[config.mk]
export PLATFORM = ihp-sg13g2
export DESIGN_NAME = iter_alu
export DESIGN_NICKNAME = d
export VERILOG_FILES = /design/src/rtl/alu_pkg.sv /design/src/rtl/addsub_w.sv /design/src/rtl/iter_alu.sv
export SDC_FILE = /design/constraint.sdc
export NUM_CORES = 1
export LEC_CHECK = 0
export CORE_MARGIN = 17
export CORE_UTILIZATION = 55
export DETAILED_ROUTE_END_ITERATION = 6
export DONT_BUFFER_PORTS = 1
export MAX_ROUTING_LAYER = Metal4
export PLACE_DENSITY = 0.81
export SLEW_MARGIN = 40
export SYNTH_ARGS = -nofsm -noshare
export SYNTH_HDL_FRONTEND = slang
export SYNTH_SLANG_ARGS = --single-unit
[constraint.sdc]
create_clock -name clk -period 8.2 [get_ports clk]
set_clock_uncertainty 0.1 [all_clocks]
set_input_delay 1.64 -clock clk [delete_from_list [all_inputs] [get_ports clk]]
set_output_delay 1.64 -clock clk [all_outputs]
set_load 0.02 [all_outputs]
[src/rtl/alu_pkg.sv]
// Shared definitions for the iterative ALU.
//   op_e    : 3-bit opcode encoding presented on iter_alu.op
//   state_e : control FSM state encoding
//   CNT_W   : width of the shared MUL/SHIFT iteration counter; sized to hold
//             the largest legal WIDTH (64) so one package serves every build.
package alu_pkg;

  typedef enum logic [2:0] {
    OP_AND = 3'd0,
    OP_OR  = 3'd1,
    OP_ADD = 3'd2,
    OP_MUL = 3'd3,
    OP_SLL = 3'd4,
    OP_SRL = 3'd5,
    OP_SUB = 3'd6,
    OP_SLT = 3'd7
  } op_e;

  typedef enum logic [1:0] {
    S_IDLE  = 2'd0,
    S_MUL   = 2'd1,
    S_SHIFT = 2'd2,
    S_DONE  = 2'd3
  } state_e;

  localparam int CNT_W = 7;

endpackage

[src/rtl/addsub_w.sv]
// Combinational WIDTH-bit adder/subtractor.
//   a, b     : operands
//   sub      : 0 -> a+b, 1 -> a+~b+1
//   sum      : result modulo 2^WIDTH
//   cout     : carry out of the MSB
//   overflow : carry into the MSB xor carry out of the MSB
module addsub_w #(
  parameter int WIDTH = 32
) (
  input  logic [WIDTH-1:0] a,
  input  logic [WIDTH-1:0] b,
  input  logic             sub,
  output logic [WIDTH-1:0] sum,
  output logic             cout,
  output logic             overflow
);

  logic [WIDTH-1:0] b_eff;
  logic [WIDTH-1:0] low;   // low[WIDTH-1] is the carry into the MSB
  logic             c_msb;
  logic             s_msb;

  // The low WIDTH-1 bits are added separately so the carry into the MSB is
  // directly visible for the signed-overflow flag.
  always_comb begin
    b_eff = sub ? ~b : b;
    low   = {1'b0, a[WIDTH-2:0]} + {1'b0, b_eff[WIDTH-2:0]} + {{(WIDTH-1){1'b0}}, sub};
    c_msb = low[WIDTH-1];
    s_msb = a[WIDTH-1] ^ b_eff[WIDTH-1] ^ c_msb;
    cout  = (a[WIDTH-1] & b_eff[WIDTH-1]) | (c_msb & (a[WIDTH-1] ^ b_eff[WIDTH-1]));
    overflow = c_msb ^ cout;
    sum   = {s_msb, low[WIDTH-2:0]};
  end

endmodule

[src/rtl/iter_alu.sv]
// Iterative ALU: single-cycle logic/arithmetic ops, multi-cycle shift-add
// multiply and bit-serial shifts, with a valid/ready handshake on both sides.
//   clk, rst            : clock, synchronous active-high reset
//   in_valid, in_ready  : operation handshake (in_ready high only in IDLE)
//   a, b, op            : operands and opcode (see alu_pkg::op_e)
//   out_valid, out_ready: result handshake (out_valid high only in DONE)
//   out                 : result
//   zero, overflow, cout: status flags belonging to out
//
// Handshake: a transfer happens on a rising edge where valid and ready are both
// 1; the producer holds its data stable while valid=1 and ready=0, and the
// result side holds out/flags unchanged in DONE until out_ready is seen.
module iter_alu
  import alu_pkg::*;
#(
  parameter int WIDTH = 32,
  parameter int SHW   = $clog2(WIDTH)
) (
  input  logic             clk,
  input  logic             rst,
  input  logic             in_valid,
  output logic             in_ready,
  input  logic [WIDTH-1:0] a,
  input  logic [WIDTH-1:0] b,
  input  logic [2:0]       op,
  output logic             out_valid,
  input  logic             out_ready,
  output logic [WIDTH-1:0] out,
  output logic             zero,
  output logic             overflow,
  output logic             cout
);

  state_e           state_q, state_n;
  op_e              op_q, op_n;
  logic [SHW-1:0]   shamt_q, shamt_n;
  logic [CNT_W-1:0] cnt_q, cnt_n, cnt_inc;
  logic [WIDTH-1:0] mcand_q, mcand_n;
  // sr holds the multiplier (and the growing low product) for MUL, or the
  // operand being shifted for SLL/SRL.
  logic [WIDTH-1:0] sr_q, sr_n;
  logic [WIDTH-1:0] hi_q, hi_n;
  logic [WIDTH-1:0] out_q, out_n;
  logic             ov_q, ov_n;
  logic             co_q, co_n;

  // Single-cycle datapath, fed straight from the input ports.
  op_e              op_in;
  logic [WIDTH-1:0] as_sum;
  logic             as_cout, as_ov;
  logic [WIDTH-1:0] alu_res;
  logic             alu_ov, alu_co;

  // One shift-add multiply step.
  logic [WIDTH:0]   hi_add;
  logic [WIDTH-1:0] mul_hi, mul_lo;
  logic [WIDTH-1:0] sh_next;

  assign op_in = op_e'(op);

  addsub_w #(.WIDTH(WIDTH)) u_addsub (
    .a        (a),
    .b        (b),
    .sub      (op_in != OP_ADD),
    .sum      (as_sum),
    .cout     (as_cout),
    .overflow (as_ov)
  );

  always_comb begin
    alu_res = '0;
    alu_ov  = 1'b0;
    alu_co  = 1'b0;
    case (op_in)
      OP_AND: alu_res = a & b;
      OP_OR:  alu_res = a | b;
      OP_ADD, OP_SUB: begin
        alu_res = as_sum;
        alu_ov  = as_ov;
        alu_co  = as_cout;
      end
      OP_SLT: begin
        // Sign of the difference corrected by overflow gives signed a<b.
        alu_res = {{(WIDTH-1){1'b0}}, as_sum[WIDTH-1] ^ as_ov};
        alu_ov  = as_ov;
        alu_co  = as_cout;
      end
      default: alu_res = '0;
    endcase
  end

  always_comb begin
    hi_add  = {1'b0, hi_q} + {1'b0, (sr_q[0] ? mcand_q : {WIDTH{1'b0}})};
    mul_hi  = hi_add[WIDTH:1];
    mul_lo  = {hi_add[0], sr_q[WIDTH-1:1]};
    sh_next = (op_q == OP_SRL) ? (sr_q >> 1) : (sr_q << 1);
    cnt_inc = cnt_q + 1'b1;
  end

  always_comb begin
    state_n = state_q;
    op_n    = op_q;
    shamt_n = shamt_q;
    cnt_n   = cnt_q;
    mcand_n = mcand_q;
    sr_n    = sr_q;
    hi_n    = hi_q;
    out_n   = out_q;
    ov_n    = ov_q;
    co_n    = co_q;
    case (state_q)
      S_IDLE: begin
        if (in_valid) begin
          op_n    = op_in;
          shamt_n = b[SHW-1:0];
          cnt_n   = '0;
          case (op_in)
            OP_MUL: begin
              mcand_n = a;
              sr_n    = b;
              hi_n    = '0;
              state_n = S_MUL;
            end
            OP_SLL, OP_SRL: begin
              sr_n = a;
              if (b[SHW-1:0] == '0) begin
                out_n   = a;
                ov_n    = 1'b0;
                co_n    = 1'b0;
                state_n = S_DONE;
              end else begin
                state_n = S_SHIFT;
              end
            end
            default: begin
              out_n   = alu_res;
              ov_n    = alu_ov;
              co_n    = alu_co;
              state_n = S_DONE;
            end
          endcase
        end
      end
      S_MUL: begin
        hi_n  = mul_hi;
        sr_n  = mul_lo;
        cnt_n = cnt_inc;
        if (cnt_inc == CNT_W'(WIDTH)) begin
          out_n   = mul_lo;
          ov_n    = |mul_hi;
          co_n    = 1'b0;
          state_n = S_DONE;
        end
      end
      S_SHIFT: begin
        sr_n  = sh_next;
        cnt_n = cnt_inc;
        if (cnt_inc == CNT_W'(shamt_q)) begin
          out_n   = sh_next;
          ov_n    = 1'b0;
          co_n    = 1'b0;
          state_n = S_DONE;
        end
      end
      S_DONE: begin
        if (out_ready) state_n = S_IDLE;
      end
      default: state_n = S_IDLE;
    endcase
  end

  always_ff @(posedge clk) begin
    if (rst) begin
      state_q <= S_IDLE;
      op_q    <= OP_AND;
      shamt_q <= '0;
      cnt_q   <= '0;
      mcand_q <= '0;
      sr_q    <= '0;
      hi_q    <= '0;
      out_q   <= '0;
      ov_q    <= 1'b0;
      co_q    <= 1'b0;
    end else begin
      state_q <= state_n;
      op_q    <= op_n;
      shamt_q <= shamt_n;
      cnt_q   <= cnt_n;
      mcand_q <= mcand_n;
      sr_q    <= sr_n;
      hi_q    <= hi_n;
      out_q   <= out_n;
      ov_q    <= ov_n;
      co_q    <= co_n;
    end
  end

  assign in_ready  = (state_q == S_IDLE);
  assign out_valid = (state_q == S_DONE);
  assign out       = out_q;
  assign zero      = (out_q == '0);
  assign overflow  = ov_q;
  assign cout      = co_q;

endmodule

==> metrics.md, run 1 <==
| Metric | Value |
|---|---|
| Status | finished with violations |
| Failing checks | max-fanout violations |
| Required time of the critical path | 8.33 ns |
| Classification of the worst setup path | in2reg |
| Final setup violation count | 0 |
| Metal4 wire length | ~7000 um |
| Hold buffers post-CTS | 0 |
| Die H | roughly 260 um |
| Number of warning messages in the yosys log | 1 |
| Starting density of the core | 0.562 |
| Crit start category | input pin |
| Setup repair after global routing missed its margin | false |
| Worst reg2reg path depth | 18 |
| Core area | just over 0.05 mm2 |
| Min-Delay Path Class | reg2reg |
| Placed cell area | 0.0277 mm2 |
| Number of storage elements in the synthesis netlist | 147 |
| Largest area contributor in the synthesized netlist | sg13g2_dfrbpq_1 |
| Tap cell count | 0 |
| Footprint of the multi-input gates | 0.0182 mm2 |
| Main area contributors after synthesis | sg13g2_dfrbpq_1, sg13g2_o21ai_1, sg13g2_buf_1, sg13g2_nand2_1, sg13g2_a21oi_1 |
| Wire length the detailed router placed on Metal2 | ~34000 um |
| IR drop worst, VDD | 2.04 mV |
| Top cells by instance count after synthesis | sg13g2_o21ai_1, sg13g2_buf_1, sg13g2_nand2_1, sg13g2_nor2_1, sg13g2_a21oi_1 |
| Hold Slack | 0.206 ns |
| Max-fanout violation count | 1 |
| Total die area | 0.0684 mm2 |
| Initial antenna violation count | 0 |
| Metal3 WL | 29300 um |
| Most frequently used cell type in the post-synthesis netlist | sg13g2_o21ai_1 |
| Number of DRC markers after the initial detailed-route iteration | 1619 |
| Cell area after synthesis | 0.0285 mm2 |
| Area of all sequential standard cells | 0.00720 mm2 |
| Slew HR | 0.814 |
| Worst-path clk slew | roughly 0.030 ns |
| Largest fanout on the critical path | 53 |
| Vias | 17200 |
| Share of post-route cells with drive strength above 1 | 0.0257 |
| HPWL after DPL | 52800 um |
| Overall fraction of global-route tracks in use | 0.183 |
| Via count of the first global-routing pass | 15800 |
| Total number of placement rows | between 50 and 60 |
| Skew-Pair Late Insertion Delay | 0.37 ns |
| Sequential fraction of the synthesis area | 0.253 |
| Number of top-level pins | 108 |
| Post-layout nets | 2468 |
| Final-report max-slew violation count | 0 |
| Count of H-tree levels built during CTS | 5 |
| Final Critical Period | 4.89 ns |
| Max layer used | Metal4 |
| N_diodes | 0 |
| WL/cell | 29.4 um |
| DRC violations left | 0 |
| Total negative slack | 0 ns |
| Peak clock frequency supported by timing | around 0.20 GHz |
| Root buf cell | sg13g2_buf_8 |
| Clock Tree Buf Depth | 3 |
| Leakage Power | 1460 nW |
| Final-layout fill cell count | 2841 |
| Mean cell area of the mapped netlist | 11.8 um2 |
| Proportion of netlist area held by the largest area contributor | 0.253 |
| Post-Route WL | 70800 um |
| Post-CTS setup buffer count | 0 |
| Number of standard cells after synthesis | 2411 |
| Growth of design area from synthesis to finish | 2.96% |
| Worst setup EP type | register |
| Routed vias/inst | 7.15 |
| Number of instances resized during post-cts repair | 0 |
| Post-synth cell types | 38 |
| Arrival time worst endpoint | ~5 ns |
| GRT overflow | 0 |
| TritonCTS clock tree | done |
| Die boundary width | 262 um |
| Routability-driven placement congestion ratio | about 0.64 |
| Number of nets with antenna violations after routing | 0 |
| # clock sinks | approximately 150 |
| Period Utilization, post-route | 0.596 |
| Count of maximum capacitance violations | 0 |
| TritonCTS buffer count | 49 |
| Largest net degree at the start of global routing | 128 |
| Most used flip-flop cell after synthesis | sg13g2_dfrbpq_1 |
| Pwr/cell area | 110 mW/mm2 |
| Final instance area | 0.0293 mm2 |
| Number of detailed-route iterations in the first pass | 5 |
| Worst hold path stage count | 2 |
| Global-route wire length before repair | 109000 um |
| Least-Margin Pin Slew | between 0.4 and 0.5 ns |
| Port bufs | 0 |
| Number of endpoints with negative hold slack in the final report | 0 |
==> where the power goes <==
part / switching (W) / internal (W)
logic: 0.000700 / 0.000341
clock network: 0.000285 / 0.000583
registers: 0.000134 / 0.00119
==> worst max-delay path: stages <==
cell and delay (ns):
sg13g2_nand2b_2 0.19, sg13g2_nor2_2 0.24, sg13g2_buf_1 0.25, sg13g2_xnor2_1 0.16
sg13g2_a221oi_1 0.23, sg13g2_nand2_1 0.09, sg13g2_a221oi_1 0.17, sg13g2_o21ai_1 0.19
sg13g2_a221oi_1 0.28, sg13g2_nor4_1 0.13, sg13g2_nor4_2 0.39, sg13g2_o21ai_1 0.24
sg13g2_nor4_2 0.20, sg13g2_nor4_2 0.13, sg13g2_mux2_1 0.15, sg13g2_a221oi_1 0.20
sg13g2_a21oi_1 0.13
==> sequential cells by signal, indices dropped and copies added (netlist names) <==
signal	flops
shamt_q	5
state_q	2
out	32
mcand_q	32
sr_q	32
cnt_q	7
hi_q	32
op_q	3
cout	1
overflow	1
==> path summary, 6_finish.rpt <==
| path | start | end | slack, ns |
|---|---|---|---|
| hold reg to reg | op_q[0] | op_q[0] | 0.21 |
| setup reg to reg | sr_q[0] | overflow | 4.74 |
| setup / recovery | op[0] | overflow | 3.31 |
| hold / removal | op_q[0] | op_q[0] | 0.21 |
==> placed cells by master, fill, tap and decap left out, types with 3 or more instances in the layout <==
cell type and n:
sg13g2_o21ai_1 316, sg13g2_nand2_1 266, sg13g2_nor2_1 220, sg13g2_a21oi_1 202
sg13g2_dfrbpq_1 147, sg13g2_tiehi 147, sg13g2_xnor2_1 123, sg13g2_buf_1 118
sg13g2_a22oi_1 112, sg13g2_nand3_1 109, sg13g2_inv_1 89, sg13g2_and2_1 67
sg13g2_nor3_1 65, sg13g2_a221oi_1 58, sg13g2_xor2_1 52, sg13g2_a21o_1 44
sg13g2_nor2b_1 33, sg13g2_buf_8 33, sg13g2_nand2b_1 31, sg13g2_nor4_1 30
sg13g2_mux2_1 25, sg13g2_or2_1 24, sg13g2_nand4_1 21, sg13g2_nand3b_1 16
sg13g2_buf_16 16, sg13g2_or4_1 11, sg13g2_or3_1 9, sg13g2_and3_1 8
sg13g2_nor4_2 4, sg13g2_and4_1 3
==> kinds of logic (layout without fill, tap and decap cells) <==
logic type      after synthesis  count (layout)  share of synthesized area
simple gates                923             923                      0.276
flops                       147             147                      0.253
buf+inv                     406             257                      0.108
xor+xnor                    175             175                     0.0892
compound gates              734             734                      0.258
mux                          25              25                     0.0159
other cells                   1             147                   0.000255
==> per-layer routing <==
metal,GRT usage,vias up
Metal3,0.192,1059
Metal5,-,-
Metal2,0.341,7960
Metal4,0.0146,0
Metal1,-,8205
==> area by class of cell <==
class | instances | share of cell area
multi-input combinational | 1857 | 0.621
sequential | 147 | 0.246
clock buffer | 49 | 0.0513
tie | 147 | 0.0364
timing repair buffer | 118 | 0.0292
inverter | 77 | 0.0145
clock inverter | 13 | 0.00241
==> metrics by stage <==
step	setup WS [ns]	util	instances	power, W
final	3.31	0.579	2408	0.00324
after global routing	2.96	0.579	2408	0.00340
after CTS	3.30	0.579	2408	0.00321
after detailed placement	2.96	0.548	2346	0.00234
after global placement	3.07	0.548	2346	0.00231
after floorplan	3.89	-	2557	0.00208
Note: power is estimated with default switching activity, not from simulation.
==> run 2, diff against run 1 <==
- PLACE_DENSITY: 0.81 -> 0.84
- clock period: 8.2 -> 4 ns (I/O delays scaled with it)
==> run 2 against run 1 <==
The flow still finishes with violations (max-fanout violations). Register-to-register slack lost 4.2 ns. First-iteration DRC count grew 3.7%. Sequential share of layout area shrank 0.11 points. Die area is the same. Global-route usage is essentially flat. Via count grew 2.1%. Critical path depth grew 4. Total power grew 110%.
==> metrics.md, run 2 (synthesized netlist as in run 1, its figures left out) <==
| Metric | Value |
|---|---|
| Root buf cell | sg13g2_buf_8 |
| Global-route wire length before repair | 109000 um (-0.70%) |
| Largest fanout on the critical path | 53 (unchanged) |
| Port bufs | 0 (unchanged) |
| Worst flop-to-flop path endpoint | overflow |
| Slew HR | 0.744 (-0.0699) |
| Leakage Power | 1460 nW (+0.29%) |
| Setup repair after global routing missed its margin | false |
| # clock sinks | 147 (unchanged) |
| Worst reg2reg path depth | 18 (unchanged) |
| Worst setup EP type | register |
| Number of DRC markers after the initial detailed-route iteration | 1679 (+3.7%) |
| Total design power | 0.00668 W (+110%) |
| Final instance area | 0.0295 mm2 (+0.46%) |
| Failing checks | max-fanout violations |
| Crit start category | input pin |
| Clock Tree Buf Depth | 3 (unchanged) |
| Footprint of the multi-input gates | 0.0182 mm2 (unchanged) |
| Initial antenna violation count | 0 (unchanged) |
| Most used cells in the layout excluding fill and tap cells | sg13g2_o21ai_1, sg13g2_nand2_1, sg13g2_nor2_1 |
| Final-report max-slew violation count | 0 (unchanged) |
| Least-Margin Pin Slew | 0.643 ns (+0.175 ns) |
| GRT overflow | 0 (unchanged) |
| Slack of the worst reg-to-reg path | 0.55 ns (-4.19 ns) |
| Critical Path Start | op[0] |
| TritonCTS buffer count | 49 (unchanged) |
| Final Critical Period | 3.75 ns |
| Min-Delay Path Class | reg2reg |
| Number of endpoints with negative hold slack in the final report | 0 (unchanged) |
| Max-fanout violation count | 1 (unchanged) |
| Growth of design area from synthesis to finish | 3.44% |
| Number of detailed-route iterations in the first pass | 5 (unchanged) |
| DRC violations left | 0 (unchanged) |
| Routed vias/inst | 7.26 (+1.6%) |
| Post-layout nets | 2480 (+0.49%) |
| Core area | 0.0506 mm2 (unchanged) |
| Share of post-route cells with drive strength above 1 | 0.0298 (+0.00400) |
| Status | finished with violations |
| N_diodes | 0 (unchanged) |
| Die H | 262 um (unchanged) |
| Number of nets with antenna violations after routing | 0 (unchanged) |
| Number of top-level pins | 108 (unchanged) |
| Total number of placement rows | 59 (unchanged) |
| Period Utilization, post-route | 0.938 |
| Final setup violation count | 0 (unchanged) |
| Via count of the first global-routing pass | 15600 (-0.73%) |
| Crit path capture | out[31] |
| Largest net degree at the start of global routing | 128 (unchanged) |
| Required time of the critical path | 4.14 ns (-4.19 ns) |
| Die boundary width | 262 um (unchanged) |
| Starting density of the core | 0.562 (unchanged) |
| Final-layout fill cell count | 2818 (-0.81%) |
| Peak clock frequency supported by timing | 0.267 GHz |
| Routability-driven placement congestion ratio | 0.636 (-0.78%) |
| Tap cell count | 0 (unchanged) |
| Vias | 17600 (+2.1%) |
| Classification of the worst setup path | in2reg |
| Pwr/cell area | 227 mW/mm2 (+110%) |
| Skew-Pair Late Insertion Delay | 0.38 ns (about the same) |
| Hold Slack | 0.196 ns (-0.00989 ns) |
| TritonCTS clock tree | done |
| Most common cell after layout, fill and taps aside | sg13g2_o21ai_1 |
| IR drop worst, VDD | 6.39 mV (+210%) |
| Post-Route WL | 71400 um (+0.87%) |
| Count of maximum capacitance violations | 0 (unchanged) |
| Overall fraction of global-route tracks in use | 0.183 (about the same) |
| R2r startpoint | sr_q[0] |
| Arrival time worst endpoint | 3.89 ns (-1.13 ns) |
| Area of all sequential standard cells | 0.00720 mm2 (unchanged) |
| Worst-path clk slew | 0.03 ns (about the same) |
| HPWL after DPL | 53600 um (+1.4%) |
| Total die area | 0.0684 mm2 (unchanged) |
| Placed cell area | 0.0278 mm2 (+0.33%) |
| Count of H-tree levels built during CTS | 5 (unchanged) |
| WL/cell | 29.5 um (+0.37%) |
run 2: cell count changes in the layout (fill, tap and decap cells not counted):
cell          before  now
sg13g2_buf_8      33   34
sg13g2_buf_4       0    3
sg13g2_buf_1     118  120
sg13g2_buf_2       0    6
run 2: area by class of cell:
type                    instances  area share
multi-input cells            1857       0.618
flip-flops and latches        147       0.245
clock buffers                  49      0.0511
tie cells                     147      0.0362
repair buffers                130      0.0337
inverters                      77      0.0144
clock inverters                13     0.00240
run 2: per-stage QoR:
stage           util  TNS, ns  instances  setup WS [ns]
6_report       0.582        0       2420          0.249
4_1_cts        0.581        0       2416          0.190
3_5_place_dp   0.550   -0.636       2354         -0.202
5_1_grt        0.582        0       2420         0.0127
2_1_floorplan      -        0       2557          0.531
3_3_place_gp   0.550        0       2354        0.00309
run 2: how the worst min path moves through the flow:
stage / slack, ns / start / depth (start not counted) / end
finish: 0.20 / op_q[1] / 2 / op_q[1]
detailed placement: 0.19 / op_q[1] / 2 / op_q[1]
floorplan: 0.18 / op_q[1] / 2 / op_q[1]
global route: 0.21 / op_q[1] / 2 / op_q[1]
CTS: 0.20 / op_q[1] / 2 / op_q[1]
global placement: 0.19 / op_q[2] / 2 / op_q[2]
run 2: where the power goes:
part | internal (W) | switching (W)
registers | 0.00245 | 0.000276
logic | 0.000728 | 0.00145
clock network | 0.00120 | 0.000578
run 2: what timing repair did:
action | 4_1_cts | 5_1_grt
resized for setup | 0 | 1
hold buffers | 0 | 0
endpoints found under the setup margin | 0 | 4
endpoints found under the hold margin | 0 | 0
setup buffers | 0 | 4
run 2: critical path, cell delays in order:
cell and delay [ns]:
sg13g2_nand2b_2 0.17, sg13g2_nor2_2 0.21, sg13g2_buf_8 0.15, sg13g2_buf_1 0.18, sg13g2_buf_2 0.18, sg13g2_nor3_1 0.06
sg13g2_a221oi_1 0.14, sg13g2_o21ai_1 0.08, sg13g2_nand3_1 0.06, sg13g2_buf_4 0.11, sg13g2_nand3_1 0.08, sg13g2_a221oi_1 0.27
sg13g2_nor4_1 0.13, sg13g2_nor4_2 0.31, sg13g2_buf_1 0.15, sg13g2_a21oi_2 0.07, sg13g2_nor4_2 0.23, sg13g2_nor4_2 0.13
sg13g2_xnor2_1 0.12, sg13g2_a221oi_1 0.18, sg13g2_a21oi_1 0.09
run 2: routing by layer:
metal	share of wire	track usage	wire, um	vias up
Metal1	-	-	-	8234
Metal2	0.47	0.343	33900	8051
Metal3	0.41	0.190	29100	1296
Metal4	0.12	0.0145	8370	0
Metal5	0	-	0	-
==> run 3, diff against run 2 <==
- ABC_AREA: default -> 1
- PLACE_DENSITY: 0.84 -> 0.85
==> run 3 against run 2 <==
Die area shrank 24%. Clock power is essentially flat. Total power shrank 11%. Register-to-register slack lost 0.22 ns. Sequential power is essentially flat. Via count shrank 29%. First-iteration DRC count shrank 34%. Final area shrank 20%. Combinational power shrank 31%. Critical endpoint is now out[28]. The run still ends with max-fanout violations unresolved. Synthesized cell count shrank 29%.
==> metrics.md, run 3 <==
| Metric | Value |
|---|---|
| Pwr/cell area | 254 mW/mm2 (+12%) |
| Share of post-route cells with drive strength above 1 | 0.0618 (+0.0321) |
| Setup repair after global routing missed its margin | true |
| Min-Delay Path Class | reg2reg |
| Most common cell after layout, fill and taps aside | sg13g2_inv_1 |
| Total placed cells including tap cells | 1888 (-20%) |
| Number of warning messages in the yosys log | 1 (unchanged) |
| Vias | 12400 (-29%) |
| Post-Route WL | 48300 um (-32%) |
| Arrival time worst endpoint | 3.95 ns (+0.06 ns) |
| Mean cell area of the mapped netlist | 12.1 um2 (+2.7%) |
| TritonCTS clock tree | done |
| Count of maximum capacitance violations | 0 (unchanged) |
| Root buf cell | sg13g2_buf_8 |
| Least-Margin Pin Slew | 0.461 ns (-0.182 ns) |
| Status | finished with violations |
| Post-synth cell types | 33 (-13%) |
| Post-layout nets | 2033 (-18%) |
| Slack of the worst reg-to-reg path | 0.33 ns (-0.22 ns) |
| Cell area after synthesis | 0.0208 mm2 (-27%) |
| Most frequently used cell type in the post-synthesis netlist | sg13g2_a21oi_1 |
| Largest net degree at the start of global routing | 43 (-66%) |
| Final std cells w/o fill | 1973 (-18%) |
| Total negative slack | 0 ns (unchanged) |
| Slew HR | 0.816 (+0.0725) |
| Final Critical Period | 3.80 ns (+0.0470 ns) |
| TritonCTS buffer count | 49 (unchanged) |
| Worst flop-to-flop path endpoint | overflow |
| Worst reg2reg path depth | 37 (+19) |
| IR drop worst, VDD | 7.68 mV (+20%) |
| Global-route wire length before repair | 74800 um (-31%) |
| Final instance area | 0.0234 mm2 (-20%) |
| N_diodes | 0 (unchanged) |
| Routed vias/inst | 6.29 (-13%) |
| # clock sinks | 147 (unchanged) |
| Routability-driven placement congestion ratio | 0.649 (+2.0%) |
| HPWL after DPL | 37500 um (-30%) |
| Tap cell count | 0 (unchanged) |
| Slowest-stage cell, CP | sg13g2_nand3_1 |
| Total die area | 0.0521 mm2 (-24%) |
| Number of DRC markers after the initial detailed-route iteration | 1116 (-34%) |
| Via count of the first global-routing pass | 11500 (-26%) |
| Number of top-level pins | 108 (unchanged) |
| Number of standard cells after synthesis | 1711 (-29%) |
| Metal3 WL | 20700 um (-29%) |
| Largest fanout on the critical path | 6 (-89%) |
| Clock Tree Buf Depth | 3 (unchanged) |
| Top cells by instance count after synthesis | sg13g2_a21oi_1, sg13g2_o21ai_1, sg13g2_inv_1, sg13g2_nand2_1, sg13g2_dfrbpq_1 |
| Sequential fraction of the synthesis area | 0.347 (+0.0941) |
| DRC violations left | 0 (unchanged) |
| Port bufs | 0 (unchanged) |
| Number of endpoints with negative hold slack in the final report | 0 (unchanged) |
| Growth of design area from synthesis to finish | 12.8% |
| R2r startpoint | sr_q[0] |
| Count of H-tree levels built during CTS | 5 (unchanged) |
| Proportion of netlist area held by the largest area contributor | 0.347 (+0.0941) |
| Buffering stage count on the worst path with inverters included | 2 (-3) |
| Worst min-delay path endpoint | hi_q[15] |
| Most prevalent standard cell on the critical path | sg13g2_nand3_1 |
| WL/cell | 24.5 um (-17%) |
| Total number of placement rows | 50 (-15%) |
| Overall fraction of global-route tracks in use | 0.167 (-0.0161) |
| Most used flip-flop cell after synthesis | sg13g2_dfrbpq_1 |
| Number of nets with antenna violations after routing | 0 (unchanged) |
| Wire length the detailed router placed on Metal2 | 23400 um (-31%) |
| Leakage Power | 947 nW (-35%) |
| Core area | 0.0367 mm2 (-28%) |
| Largest area contributor in the synthesized netlist | sg13g2_dfrbpq_1 |
| Skew-Pair Late Insertion Delay | 0.37 ns (about the same) |
| Worst-path clk slew | 0.03 ns (about the same) |
| Worst setup EP type | register |
| Die boundary width | 228 um (-13%) |
| Classification of the worst setup path | in2reg |
| Most used cells in the layout excluding fill and tap cells | sg13g2_inv_1, sg13g2_a21oi_1, sg13g2_o21ai_1 |
| Initial antenna violation count | 0 (unchanged) |
| Main area contributors after synthesis | sg13g2_dfrbpq_1, sg13g2_a21oi_1, sg13g2_o21ai_1, sg13g2_nand2_1, sg13g2_inv_1 |
| Cell family contributing the most delay on the critical path | simple AND/OR/NAND/NOR gates |
| Crit start category | input pin |
| Placed cell area | 0.0216 mm2 (-22%) |
| GRT overflow | 0 (unchanged) |
| Starting density of the core | 0.566 (+0.00394) |
| Peak clock frequency supported by timing | 0.263 GHz (-1.2%) |
| Number of storage elements in the synthesis netlist | 147 (unchanged) |
| Max-fanout violation count | 1 (unchanged) |
| Largest stage delay on the critical path | 0.14 ns (-0.17 ns) |
| Worst hold path stage count | 2 (unchanged) |
| Required time of the critical path | 4.15 ns (about the same) |
| Total design power | 0.00594 W (-11%) |
| Hold Slack | 0.197 ns (+0.000969 ns) |
| Final setup violation count | 0 (unchanged) |
| Failing checks | max-fanout violations |
| Metal4 wire length | 4200 um (-50%) |
| Number of detailed-route iterations in the first pass | 7 (+2) |
| Die H | 228 um (-13%) |
| Final-report max-slew violation count | 0 (unchanged) |
| Start point of the worst hold path | hi_q[15] |
| Period Utilization, post-route | 0.949 (+0.0118) |
[run 3: cell types whose count changed in the layout (fill, tap and decap cells not counted), sizes merged, moves of 45 or more]
cell    previous run  this run
inv               90       247
o21ai            316       229
xnor2            123        44
nor2             222       149
and2              67         9
a221oi            58         2
a22oi            112        56
xor2              52         7
[run 3: layout make-up]
| cell class | instances | area, um2 |
|---|---|---|
| clock inverter | 13 | 70.8 |
| timing repair buffer | 141 | 1040 |
| fill | 1937 | 13200 |
| inverter | 234 | 1300 |
| tie | 147 | 1070 |
| clock buffer | 49 | 1500 |
| multi-input combinational | 1242 | 11200 |
| sequential | 147 | 7200 |
[run 3: worst max path at each step]
| stage | startpoint | endpoint | slack [ns] | cells past startpoint |
|---|---|---|---|---|
| 5_1_grt | op[2] | out[31] | -0.05 | 40 |
| 3_3_place_gp | op[2] | out[30] | 0.002 | 38 |
| 3_5_place_dp | op[2] | out[31] | -0.11 | 40 |
| 6_report | op[2] | out[28] | 0.20 | 37 |
| 4_1_cts | sr_q[0] | overflow | 0.20 | 36 |
| 2_1_floorplan | op[2] | out[30] | 0.40 | 38 |
[run 3: layer usage]
metal	vias to the layer above	part of all wire	GRT usage
Metal2	5566	0.48	0.300
Metal5	-	0	-
Metal3	689	0.43	0.188
Metal1	6147	-	-
Metal4	0	0.087	0.00836
[run 3: kinds of logic after synthesis]
family	Yosys count	synth area share
AND/OR/NAND/NOR	660	0.265
AO/OA/AOI/OAI	531	0.240
buffers and inverters	321	0.112
flip-flops	147	0.347
XOR/XNOR	51	0.0357
other	1	0.000350
[run 3: worst reg2reg max path: cells and delay by family, from the launching register on]
kind,cells,stage delay [ns]
simple gates,34,2.86
flops,1,0.23
xor+xnor,1,0.13
compound gates,1,0.12
buf+inv,1,0.11
[run 3: stage by stage]
stage / setup slack [ns] / utilization
2_1_floorplan: 0.396 / -
3_3_place_gp: 0.00175 / 0.590
3_5_place_dp: -0.109 / 0.590
4_1_cts: 0.196 / 0.633
5_1_grt: -0.0540 / 0.639
6_report: 0.202 / 0.639
[run 3: repair_timing]
action                                  in CTS  in global routing
resized for setup                            0                  9
endpoints found under the setup margin       0                  8
setup buffers                                0                 23
hold buffers                                 0                  0
[run 3: power breakdown]
group / internal, W / switching, W / total, W
Combinational: 0.000458 / 0.00104 / 0.00150
Sequential: 0.00243 / 0.000251 / 0.00269
Clock: 0.00120 / 0.000555 / 0.00175
Total: 0.00409 / 0.00185 / 0.00594
